[src/rtl/mem_arbiter_if.sv]
// Bus bundle between the CPU requesters, the arbiter and the single-port RAM.
// The slave modport is the arbiter's view; master is the core/RAM side.
interface mem_arbiter_if #(
  parameter int CPU_WIDTH = 32,
  parameter int RAM_WIDTH = 31
);
  logic                   i_req;
  logic [CPU_WIDTH-1:0]   i_addr;
  logic                   i_gnt;
  logic                   i_rvalid;
  logic [CPU_WIDTH-1:0]   i_rdata;

  logic                   d_req;
  logic                   d_we;
  logic [CPU_WIDTH/8-1:0] d_be;
  logic [CPU_WIDTH-1:0]   d_addr;
  logic [CPU_WIDTH-1:0]   d_wdata;
  logic                   d_gnt;
  logic                   d_rvalid;
  logic [CPU_WIDTH-1:0]   d_rdata;

  logic                   ram_en;
  logic                   ram_we;
  logic [CPU_WIDTH/8-1:0] ram_be;
  logic [RAM_WIDTH-3:0]   ram_addr;
  logic [CPU_WIDTH-1:0]   ram_wdata;
  logic [CPU_WIDTH-1:0]   ram_rdata;

  modport slave (
    input  i_req, i_addr,
    output i_gnt, i_rvalid, i_rdata,
    input  d_req, d_we, d_be, d_addr, d_wdata,
    output d_gnt, d_rvalid, d_rdata,
    output ram_en, ram_we, ram_be, ram_addr, ram_wdata,
    input  ram_rdata
  );

  modport master (
    output i_req, i_addr,
    input  i_gnt, i_rvalid, i_rdata,
    output d_req, d_we, d_be, d_addr, d_wdata,
    input  d_gnt, d_rvalid, d_rdata,
    input  ram_en, ram_we, ram_be, ram_addr, ram_wdata,
    output ram_rdata
  );
endinterface

[src/rtl/mem_arbiter.sv]
// Single-port RAM arbiter: fixed data-port priority with a fetch starvation
// guard, and a tag pipeline that routes read data back to the issuing port.
module mem_arbiter #(
  parameter int CPU_WIDTH    = 32,
  parameter int RAM_WIDTH    = 31,
  parameter int RAM_LATENCY  = 1,
  parameter int STARVE_LIMIT = 4
) (
  input  logic          clk,
  input  logic          a_reset_n,
  mem_arbiter_if.slave  bus
);

  localparam logic [3:0] LIMIT = 4'(STARVE_LIMIT);

  logic                   i_win;
  logic                   d_win;
  logic                   rd_issue;
  logic [3:0]             starve_q;
  logic [3:0]             starve_d;
  logic [RAM_LATENCY-1:0] tag_vld_q;
  logic [RAM_LATENCY-1:0] tag_vld_d;
  logic [RAM_LATENCY-1:0] tag_dat_q;
  logic [RAM_LATENCY-1:0] tag_dat_d;
  logic                   unused_addr_bits;

  // Data wins a tie unless fetch has already lost STARVE_LIMIT times in a row.
  always_comb begin
    i_win = 1'b0;
    d_win = 1'b0;
    if (a_reset_n) begin
      if (bus.d_req && !(bus.i_req && (starve_q == LIMIT))) begin
        d_win = 1'b1;
      end else if (bus.i_req) begin
        i_win = 1'b1;
      end
    end
  end

  assign bus.i_gnt     = i_win;
  assign bus.d_gnt     = d_win;
  assign bus.ram_en    = i_win | d_win;
  assign bus.ram_we    = d_win & bus.d_we;
  assign bus.ram_be    = d_win ? bus.d_be : '1;
  assign bus.ram_addr  = d_win ? bus.d_addr[RAM_WIDTH-1:2] : bus.i_addr[RAM_WIDTH-1:2];
  assign bus.ram_wdata = bus.d_wdata;

  assign rd_issue = bus.ram_en & ~bus.ram_we;

  always_comb begin
    starve_d = 4'd0;
    if (bus.i_req && !i_win) begin
      starve_d = (starve_q == LIMIT) ? starve_q : starve_q + 4'd1;
    end
  end

  always_comb begin
    tag_vld_d    = '0;
    tag_dat_d    = '0;
    tag_vld_d[0] = rd_issue;
    tag_dat_d[0] = d_win;
    for (int s = 1; s < RAM_LATENCY; s++) begin
      tag_vld_d[s] = tag_vld_q[s-1];
      tag_dat_d[s] = tag_dat_q[s-1];
    end
  end

  // Control state clears on reset; the is_data tag bits are only qualified by valid.
  always_ff @(posedge clk) begin
    if (!a_reset_n) begin
      starve_q  <= 4'd0;
      tag_vld_q <= '0;
    end else begin
      starve_q  <= starve_d;
      tag_vld_q <= tag_vld_d;
    end
    tag_dat_q <= tag_dat_d;
  end

  assign bus.i_rvalid = a_reset_n & tag_vld_q[RAM_LATENCY-1] & ~tag_dat_q[RAM_LATENCY-1];
  assign bus.d_rvalid = a_reset_n & tag_vld_q[RAM_LATENCY-1] &  tag_dat_q[RAM_LATENCY-1];
  assign bus.i_rdata  = bus.ram_rdata;
  assign bus.d_rdata  = bus.ram_rdata;

  // Low address bits and bits above the decoded RAM window are ignored.
  assign unused_addr_bits = ^{bus.i_addr[1:0], bus.d_addr[1:0],
                              bus.i_addr[CPU_WIDTH-1:RAM_WIDTH],
                              bus.d_addr[CPU_WIDTH-1:RAM_WIDTH]};

endmodule

[src/flat_wrapper.sv]
// flat-port wrapper written by rule: the top's interface ports become plain ports
module mem_arbiter_flat 
#(
  parameter int CPU_WIDTH    = 32,
  parameter int RAM_WIDTH    = 31,
  parameter int RAM_LATENCY  = 1,
  parameter int STARVE_LIMIT = 4
)
  (clk, a_reset_n, bus_i_req, bus_i_addr, bus_i_gnt, bus_i_rvalid, bus_i_rdata, bus_d_req, bus_d_we, bus_d_be, bus_d_addr, bus_d_wdata, bus_d_gnt, bus_d_rvalid, bus_d_rdata, bus_ram_en, bus_ram_we, bus_ram_be, bus_ram_addr, bus_ram_wdata, bus_ram_rdata);
  mem_arbiter_if #(.CPU_WIDTH(CPU_WIDTH), .RAM_WIDTH(RAM_WIDTH)) bus_i ();
  input  logic clk;
  input  logic a_reset_n;
  input wire logic [$bits(bus_i.i_req)-1:0] bus_i_req;
  input wire logic [$bits(bus_i.i_addr)-1:0] bus_i_addr;
  output wire logic [$bits(bus_i.i_gnt)-1:0] bus_i_gnt;
  output wire logic [$bits(bus_i.i_rvalid)-1:0] bus_i_rvalid;
  output wire logic [$bits(bus_i.i_rdata)-1:0] bus_i_rdata;
  input wire logic [$bits(bus_i.d_req)-1:0] bus_d_req;
  input wire logic [$bits(bus_i.d_we)-1:0] bus_d_we;
  input wire logic [$bits(bus_i.d_be)-1:0] bus_d_be;
  input wire logic [$bits(bus_i.d_addr)-1:0] bus_d_addr;
  input wire logic [$bits(bus_i.d_wdata)-1:0] bus_d_wdata;
  output wire logic [$bits(bus_i.d_gnt)-1:0] bus_d_gnt;
  output wire logic [$bits(bus_i.d_rvalid)-1:0] bus_d_rvalid;
  output wire logic [$bits(bus_i.d_rdata)-1:0] bus_d_rdata;
  output wire logic [$bits(bus_i.ram_en)-1:0] bus_ram_en;
  output wire logic [$bits(bus_i.ram_we)-1:0] bus_ram_we;
  output wire logic [$bits(bus_i.ram_be)-1:0] bus_ram_be;
  output wire logic [$bits(bus_i.ram_addr)-1:0] bus_ram_addr;
  output wire logic [$bits(bus_i.ram_wdata)-1:0] bus_ram_wdata;
  input wire logic [$bits(bus_i.ram_rdata)-1:0] bus_ram_rdata;
  assign bus_i.i_req = bus_i_req;
  assign bus_i.i_addr = bus_i_addr;
  assign bus_i_gnt = bus_i.i_gnt;
  assign bus_i_rvalid = bus_i.i_rvalid;
  assign bus_i_rdata = bus_i.i_rdata;
  assign bus_i.d_req = bus_d_req;
  assign bus_i.d_we = bus_d_we;
  assign bus_i.d_be = bus_d_be;
  assign bus_i.d_addr = bus_d_addr;
  assign bus_i.d_wdata = bus_d_wdata;
  assign bus_d_gnt = bus_i.d_gnt;
  assign bus_d_rvalid = bus_i.d_rvalid;
  assign bus_d_rdata = bus_i.d_rdata;
  assign bus_ram_en = bus_i.ram_en;
  assign bus_ram_we = bus_i.ram_we;
  assign bus_ram_be = bus_i.ram_be;
  assign bus_ram_addr = bus_i.ram_addr;
  assign bus_ram_wdata = bus_i.ram_wdata;
  assign bus_i.ram_rdata = bus_ram_rdata;
  mem_arbiter #(.CPU_WIDTH(CPU_WIDTH), .RAM_WIDTH(RAM_WIDTH), .RAM_LATENCY(RAM_LATENCY), .STARVE_LIMIT(STARVE_LIMIT)) u_core (.clk(clk), .a_reset_n(a_reset_n), .bus(bus_i));
endmodule
[config.mk]
export PLATFORM = ihp-sg13g2
export DESIGN_NAME = mem_arbiter_flat
export DESIGN_NICKNAME = d
export VERILOG_FILES = /design/src/rtl/mem_arbiter_if.sv /design/src/rtl/mem_arbiter.sv /design/src/flat_wrapper.sv
export SDC_FILE = /design/constraint.sdc
export NUM_CORES = 1
export LEC_CHECK = 0
export BUFFER_PORTS_ARGS = -buffer_cell sg13g2_buf_2
export CAP_MARGIN = 25
export CORE_MARGIN = 35
export CORE_UTILIZATION = 25
export DETAILED_ROUTE_END_ITERATION = 7
export PLACE_DENSITY = 0.87
export SETUP_SLACK_MARGIN = 0.5
export SLEW_MARGIN = 10
export SYNTH_ARGS = -nofsm -noshare
export SYNTH_HDL_FRONTEND = slang
export SYNTH_SLANG_ARGS = --single-unit
[constraint.sdc]
create_clock -name clk -period 1.8 [get_ports clk]
set_input_delay 0 -clock clk [delete_from_list [all_inputs] [get_ports clk]]
set_output_delay 0 -clock clk [all_outputs]
set_load 0.03 [all_outputs]
After elaboration in Yosys (flattened, before gate mapping)
Cells that the tools add are included.

Register bits: 6. Latch bits: 0. RAM bits: 0. Bits in read-only memories: 0. Output and inout port bits: 135. Memories: 0.

Add/subtract/negate cells: 1. Multipliers: 0. Div/mod/pow operators: 0. Magnitude comparators: 0. Eq/ne operators: 1. Shift operators: 0. Mux-type cells: 7. Bitwise operators: 8. Reductions and logical operators: 6.

Operators by type and width (number): 29-bit 2-to-1 mux (1); 1-bit bitwise AND (5); 1-bit 2-to-1 mux (5); 4-bit by 1-bit adder with 4-bit output (second input constant) (1); 4-bit by 3-bit == test with 1-bit output (second input constant) (1); 4-bit 2-to-1 mux (1); 1-bit logical AND (3); 1-bit logical NOT (2); 1-bit NOT (2); 2-bit AND reduction (1); 1-bit bitwise OR (1).

Logic depth before layout (Yosys ltp)
Gate-level depths: netlist (run 1).

Depth in word-level cells: 9. Gate-level depth with buffers: 6. Depth with buffers taken out: 4.

Least setup slack after synthesis (run 1)
Ideal clock, no wire load.

Path type: flip-flop to output port. Start: register u_core.starve_q[0]. End: output port bus_ram_addr[24]. Arrival: 0.887 ns. Data required time: 1.800 ns. Path slack: 0.913 ns. Cell stages (with the launch flop): 7. Path buffers: 2. Path through: dfrbpq_1 -> nand2b_1 -> nor4_2 -> nor2_1 -> buf_8 -> buf_16 -> mux2_1.

Word-level cells in the longest chain between the ends: 7.

RTL lines: start, declared (RTL line mem_arbiter.sv:19) `logic [3:0] starve_q;`; start signal, assigned (RTL line mem_arbiter.sv:74) `starve_q <= starve_d;`; 4-bit by 3-bit == test with 1-bit output (RTL line mem_arbiter.sv:32) `if (bus.d_req && !(bus.i_req && (starve_q == LIMIT))) begin`; 1-bit logical AND (RTL line mem_arbiter.sv:32); 1-bit logical NOT (RTL line mem_arbiter.sv:32); 1-bit logical AND (RTL line mem_arbiter.sv:32); 1-bit 2-to-1 mux (RTL line mem_arbiter.sv:32); 1-bit 2-to-1 mux (RTL line mem_arbiter.sv:31) `if (a_reset_n) begin`; net bus_d_gnt (RTL line flat_wrapper.sv:23) `output wire logic [$bits(bus_i.d_gnt)-1:0] bus_d_gnt;`; 29-bit 2-to-1 mux (RTL line mem_arbiter.sv:45) `assign bus.ram_addr = d_win ? bus.d_addr[RAM_WIDTH-1:2] : bus.i_addr[RAM_WIDTH-1:2];`; end, declared (RTL line flat_wrapper.sv:29) `output wire logic [$bits(bus_i.ram_addr)-1:0] bus_ram_addr;`.

The timed path passes the listed nets, and every way through them passes these cells.

Final worst setup path (run 1)
Start: register u_core.starve_q[0]. End: output port bus_ram_addr[6].

Word-level cells in the longest chain between the ends: 7.

RTL lines (RTL line): 4-bit by 3-bit == test with 1-bit output (mem_arbiter.sv:32); 1-bit logical AND (mem_arbiter.sv:32); 1-bit logical NOT (mem_arbiter.sv:32); 1-bit logical AND (mem_arbiter.sv:32); 1-bit 2-to-1 mux (mem_arbiter.sv:32); 1-bit 2-to-1 mux (mem_arbiter.sv:31); 29-bit 2-to-1 mux (mem_arbiter.sv:45).

Every way passes these cells.

==> flow_metrics.py, run 1 <==
metrics = {
    "clocking": {
        "ctsLongestPathBuffers": 2,
        "clock-sinks": 6,
        "postCtsSetupBuffers": 0,
        "htreeDepth": 1,
        "numCtsBuffers": 3,
        "cts_root_buf": "buf_4",
        "clk_pin_slew_ps": 30,
        "insertion_delay_ps": 160,
        "cts_tree": "done",
    },
    "hold_path": {
        "holdCritStartpoint": "bus_d_wdata[12]",
        "min_path_type": "in -> out",
        "worstHoldEndpoint": "bus_ram_wdata[12]",
        "holdPathStages": 0,
    },
    "pwr": {
        "swShare_pct": 29.5,
        "p_total_uw": 499,
        "internal_power_uw": 351,
        "ir_worst_vdd_uv": 3040,
        "pwr-share-clk_pct": 19.0,
        "seq_power_share_pct": 37.2,
        "power_frac_comb_pct": 43.8,
        "p_sw_uw": 147,
        "powerDensity_nw_per_um2": 224,
        "p_leak_nw": 338,
    },
    "setup_path": {
        "r2r-end": "u_core.tag_dat_q$_DFF_P_",
        "r2r_cells": 5,
        "critPathCaptureType": "primary output",
        "crit_arrival_ps": 1220,
        "crit_required_ps": 1800,
        "path_max_fanout": 8,
        "rrSetupSlack_ps": 890,
        "reg2reg_from": "u_core.starve_q[0]$_SDFFE_PN0N_",
        "start_kind": "register",
        "critPathKind": "reg -> out",
    },
    "grt": {
        "grt_pass1_wl_mm": 10.0,
        "grt_use_total_pct": 3.87,
        "grt_pass1_vias": 1025,
        "grt_max_degree": 9,
        "antenna_found_initial": 0,
        "globalRoute.totalOverflow": 0,
    },
    "sta": {
        "slew_viol_final": 0,
        "worstMarginPinSlew_ps": 175,
        "tns_ps": 0,
        "clock.fmax_ghz": 0.823,
        "hold_viol": 0,
        "rsz0062_at_grt": "false",
        "drv_fanout": 0,
        "relSlewSlack_pct": 93.0,
        "fin_crit_sh_pct": 67.5,
        "finalClockSkew_ps": 0.162,
        "setup_violations": 0,
        "layout_min_cycle_time_ps": 1220,
    },
    "placed_design": {
        "post-dp-hpwl_mm": 7.28,
        "portBuffers": 105,
        "gp_congestion": 0.630,
    },
    "detailed_routing": {
        "route.metal4.wl_um": 152,
        "drt_iter0_markers": 58,
        "dr.pass1.iters": 4,
        "drc_errors": 0,
        "drt-total-wl_mm": 7.92,
        "wl_per_cell_um": 42.6,
        "vias_per_cell": 5.38,
        "wl_metal2_mm": 3.16,
        "vias": 1001,
        "wl_metal3_mm": 4.61,
        "ant_nets": 0,
    },
    "yosys": {
        "synth.distinct_cells": 22,
        "syn-cell-area_sq_um": 1970,
        "synth_top_cell_by_area": "buf_1",
        "synth_top_cells_by_count": "buf_1 (96), mux2_1 (29), dfrbpq_1 (6), nor2_1 (6), nand2b_1 (5)",
        "netlist_top_cells_area": "buf_1 (35%), mux2_1 (27%), dfrbpq_1 (15%), buf_16 (6.9%), nand2b_1 (2.3%)",
        "seq_area_frac_synth_pct": 14.9,
        "synth_cells": 167,
        "ys_ff_latch": 6,
        "yosysMostFrequentCell": "buf_1",
        "synth_top_area_share_pct": 35.3,
        "synth.avg_cell_area_sq_um": 11.8,
        "yosys_warnings": 1,
        "synthFlopType": "dfrbpq_1",
    },
    "outcome": {
        "status": "completed",
    },
    "finish": {
        "fillers": 503,
        "diodes": 0,
        "layout-drive-gt1-share_pct": 61.8,
        "nets": 325,
        "areaGrowthSynthToFinish_pct": 12.7,
    },
    "floorplan": {
        "die_y_um": 159,
        "die-area_sq_um": 25200,
        "nWellTaps": 0,
        "die_x_um": 159,
        "rows": 22,
        "initial_core_util_pct": 26.7,
        "num_io_pins": 272,
        "core_area_sq_um": 7380,
    },
    "flow_run": {
        "maxCapViolCount": 0,
    },
}
routing by layer:
| metal | share of wire, % | up-vias | track usage, % |
|---|---|---|---|
| Metal1 | - | 475 | - |
| Metal4 | 1.9 | 0 | 0.307 |
| Metal5 | 0 | - | 0 |
| Metal3 | 58 | 45 | 8.02 |
| Metal2 | 40 | 481 | 7.05 |
cells by family after synthesis:
logic type,share of synthesized area [%]
AOI/OAI and AO/OA,0.919
xor gates and xnor gates,2.21
DFF,14.9
buffers and inverters,44.0
and+or+nand+nor,10.9
muxes,26.7
other,0.368
placed cells by master, fill, tap and decap left out, drive strengths merged:
master	Yosys	layout
a21oi	1	1
and2	1	1
and3	1	1
buf	100	113
dfrbpq	6	6
dlygate4sd3	0	1
inv	2	2
mux2	29	29
nand2	4	4
nand2b	5	5
nand3	2	2
nor2	6	6
nor2b	1	1
nor3	2	2
nor4	1	1
o21ai	1	1
or2	1	1
tiehi	1	6
xnor2	2	2
xor2	1	1
worst max-delay path: stages, from the launching register on:
cell and delay [ps]:
dfrbpq_1 200, nand2b_1 110, nor4_2 150, nor2_2 90, buf_4 110, buf_4 110
mux2_1 150, buf_2 130
state kept, by name (all words and copies together), names as in the netlist:
register / flops
u_core.starve_q: 4
u_core.tag_dat_q: 1
u_core.tag_vld_q: 1
cell type report:
type | count | area (sq um) | share of cell area (%)
inverter | 2 | 12.7 | 0.571
tie | 6 | 43.5 | 1.96
timing repair buffer | 111 | 1020 | 46.0
multi-input combinational | 58 | 807 | 36.3
clock buffer | 3 | 43.5 | 1.96
sequential | 6 | 294 | 13.2
what timing repair did:
| item | 4_1_cts | 5_1_grt |
|---|---|---|
| endpoints found under the setup margin | 9 | 17 |
| gates resized for setup | 3 | 3 |
| hold endpoints to repair | 1 | 0 |
| hold buffers | 1 | 0 |
worst max-delay path by stage:
stage	endpoint	startpoint	cells after the start
final	bus_ram_addr[6]	u_core.starve_q[0]$_SDFFE_PN0N_	7
after global placement	bus_ram_addr[10]	u_core.starve_q[0]$_SDFFE_PN0N_	7
after floorplan	bus_ram_addr[24]	u_core.starve_q[0]$_SDFFE_PN0N_	6
after global routing	bus_ram_addr[6]	u_core.starve_q[0]$_SDFFE_PN0N_	7
after CTS	bus_ram_addr[21]	u_core.starve_q[0]$_SDFFE_PN0N_	6
after detailed placement	bus_ram_addr[6]	u_core.starve_q[0]$_SDFFE_PN0N_	7
metrics by stage:
| step | area (sq um) | setup WS, ps | cells | hold slack [ps] | util [%] |
|---|---|---|---|---|---|
| after global placement | 2140 | 617 | 182 | 0.120 | 29.0 |
| after detailed placement | 2140 | 596 | 182 | 0.120 | 29.0 |
| after floorplan | 2010 | 913 | 172 | 71.6 | - |
| after CTS | 2210 | 522 | 186 | 0.120 | 30.0 |
| final | 2220 | 584 | 186 | 0.0246 | 30.1 |
| after global routing | 2220 | 505 | 186 | 0.186 | 30.1 |
power by group through the flow:
stage	combinational (mW)	clock, mW	sequential [mW]
finish	0.218	0.0948	0.186
floorplan	0.275	0	0.187
detailed placement	0.218	0	0.188
CTS	0.221	0.0947	0.186
global placement	0.215	0	0.187
global route	0.232	0.100	0.186
Power figures use the tool's default switching activity.
==> run 2: changes to the inputs <==
ABC_AREA = 1   (was not set)
PLACE_DENSITY = 0.82   (was 0.87)
clock period = 1.15 ns   (was 1.8 ns; I/O delays follow)
==> run 2 against run 1 <==
Compared with the run above: critical path type unchanged; power is 110% higher; largest power group unchanged; combinational power grew to 2.7 times the previous value; largest cell class unchanged; synthesized cell count is 43% higher; utilization is 13 points higher.
==> flow_metrics.py, run 2 <==
metrics = {
    "outcome": {
        "status": "completed",
    },
    "yosys": {
        "yosysMostFrequentCell": "buf_1",
        "synth_top_area_share_pct": 34.1,
        "synth.avg_cell_area_sq_um": 9.31,
        "synth_top_cell_by_area": "buf_1",
        "synth_cells": 238,
        "yosys_warnings": 1,
        "seq_area_frac_synth_pct": 13.3,
        "ys_ff_latch": 6,
        "netlist_top_cells_area": "buf_1 (34%), nand2_1 (18%), nand4_1 (15%), dfrbpq_1 (13%), nand2_2 (3.9%)",
        "synth_top_cells_by_count": "buf_1 (104), nand2_1 (56), nand4_1 (31)",
        "syn-cell-area_sq_um": 2220,
        "synthFlopType": "dfrbpq_1",
        "synth.distinct_cells": 17,
    },
    "setup_path": {
        "critPathCaptureType": "primary output",
        "r2r_cells": 8,
        "slowest_stage": "dfrbpq_2",
        "r2r-end": "u_core.tag_dat_q$_DFF_P_",
        "crit_path_start": "u_core.starve_q[1]$_SDFFE_PN0N_",
        "critPathKind": "reg -> out",
        "crit_top_cell": "buf_8",
        "rrSetupSlack_ps": 180,
        "crit_chain": "nor2_2, nand3_1, buf_4, buf_8, buf_8, nand4_1, nand2_2, buf_8",
        "reg2reg_from": "u_core.starve_q[1]$_SDFFE_PN0N_",
        "max_stage_delay_ps": 190,
        "worstSetupEndpoint": "bus_ram_addr[28]",
        "path_buf_inv": 4,
        "path_max_fanout": 5,
        "crit_required_ps": 1150,
        "path_depth": 8,
        "crit_family": "buffers and inverters",
        "crit_arrival_ps": 1050,
        "start_kind": "register",
    },
    "grt": {
        "metal3_usage_pct": 6.71,
        "metal4_usage_pct": 0.201,
        "grt_pass1_vias": 1491,
        "grt_use_total_pct": 4.52,
        "antenna_found_initial": 0,
        "top_usage_layer": "Metal2",
        "grt_max_degree": 9,
        "grt_pass1_wl_mm": 12.8,
        "globalRoute.totalOverflow": 0,
        "grt_use_metal2_pct": 11.7,
    },
    "finish": {
        "diodes": 0,
        "layout_common_cells": "buf_2 (72), nand2_2 (58), buf_8 (42), nand4_1 (31), buf_1 (20)",
        "nets": 414,
        "areaGrowthSynthToFinish_pct": 64.5,
        "largest_reg_flops": 4,
        "layout-drive-gt1-share_pct": 71.7,
        "final_common_cell": "buf_2",
        "reg.largest.list": "u_core.starve_q x4, u_core.tag_dat_q x1, u_core.tag_vld_q x1",
        "regMostFlops": "u_core.starve_q",
    },
    "pwr": {
        "p_leak_nw": 347,
        "ir_worst_vdd_uv": 2980,
        "powerDensity_nw_per_um2": 283,
    },
    "sta": {
        "hold_ws_ps": 0.0230,
        "tns_ps": 0,
        "slew_viol_final": 0,
        "rsz0062_at_grt": "true",
        "hold_viol": 0,
        "worstMarginPinSlew_ps": 184,
        "clock.fmax_ghz": 0.951,
        "setup_violations": 0,
        "drv_fanout": 0,
        "finalClockSkew_ps": 5.37,
        "relSlewSlack_pct": 92.7,
        "fin_crit_sh_pct": 91.5,
        "final.setup.worst_slack_ps": 98.1,
        "layout_min_cycle_time_ps": 1050,
    },
    "clocking": {
        "clk_pin_slew_ps": 30,
        "ctsLongestPathBuffers": 2,
        "insertion_delay_ps": 160,
        "htreeDepth": 1,
        "cts_tree": "done",
        "clock-sinks": 6,
        "numCtsBuffers": 3,
        "cts_root_buf": "buf_4",
    },
    "flow_run": {
        "maxCapViolCount": 0,
    },
    "detailed_routing": {
        "ant_nets": 0,
        "drt-total-wl_mm": 9.58,
        "drt_iter0_markers": 76,
        "wl_per_cell_um": 34.7,
        "vias_per_cell": 5.38,
        "dr.pass1.iters": 4,
        "drc_errors": 0,
        "vias": 1484,
    },
    "floorplan": {
        "core_area_sq_um": 8530,
        "die_x_um": 164,
        "nWellTaps": 0,
        "die_y_um": 164,
        "rows": 24,
        "num_io_pins": 272,
        "die-area_sq_um": 26900,
        "initial_core_util_pct": 26.0,
    },
    "hold_path": {
        "min_path_type": "in -> out",
    },
    "placed_design": {
        "post-dp-hpwl_mm": 7.82,
        "gp_congestion": 0.583,
        "post-place-ws_ps": 126,
        "portBuffers": 105,
    },
}
[run 2: cell count changes after synthesis, moves of 3 or more]
cell,change
buf_2,+4
nand4_1,+31
buf_1,+8
buf_16,-3
mux2_1,-29
nand2_1,+52
nand2_2,+8
[run 2: cell families after synthesis]
group         Yosys count  synth area share, %
flops                   6                 13.3
buf+inv               116                 40.6
other cells             1                0.328
simple gates          113                 44.5
xor+xnor                2                 1.31
[run 2: worst min path at each step]
stage / slack, ps / cells past startpoint / from / to
finish: 0.02 / 0 / bus_d_wdata[3] / bus_ram_wdata[3]
global placement: 0.1 / 0 / bus_d_wdata[13] / bus_ram_wdata[13]
floorplan: 100 / 2 / bus_i_addr[2] / bus_ram_addr[0]
CTS: 0.1 / 0 / bus_d_wdata[13] / bus_ram_wdata[13]
detailed placement: 0.1 / 0 / bus_d_wdata[13] / bus_ram_wdata[13]
global route: 0.2 / 0 / bus_d_wdata[21] / bus_ram_wdata[21]
[run 2: worst reg2reg max path, stage delays in order (launching register included)]
cell and delay, ps:
dfrbpq_2 190, nor2_2 70, nand3_1 130, nand3_1 100, buf_2 110, buf_8 100
inv_8 30, buf_16 70, buf_1 60
[run 2: area by class of cell]
cell class	instances	area [sq um]
repair buffers	141	1990
multi-input cells	115	1220
inverters	4	38.1
flip-flops and latches	6	299
clock buffers	4	50.8
tie cells	6	43.5
fillers	535	4890
[run 2: per-stage QoR]
stage | util, % | area, sq um | power [mW] | std cells
3_3_place_gp | 30.4 | 2590 | 0.671 | 255
3_5_place_dp | 30.4 | 2590 | 0.678 | 255
6_report | 42.7 | 3650 | 1.03 | 276
2_1_floorplan | - | 2380 | 0.742 | 243
5_1_grt | 42.7 | 3650 | 1.07 | 276
4_1_cts | 40.8 | 3480 | 1.01 | 272
[run 2: routing by layer]
layer,wire [um],share of wire (%)
Metal2,5550,58
Metal3,3870,40
Metal4,169,1.8
Metal5,0,0
[run 2: power by group]
group          total [mW]  internal, mW  switching, mW
registers           0.292         0.290        0.00210
logic               0.580         0.312          0.268
clock network       0.161         0.105         0.0557
[run 2: timing repair]
item | in CTS | in global routing
hold buffers | 0 | 0
endpoints found under the setup margin | 43 | 45
setup buffers | 13 | 4
pin swaps | 11 | 7
resized for setup | 113 | 20
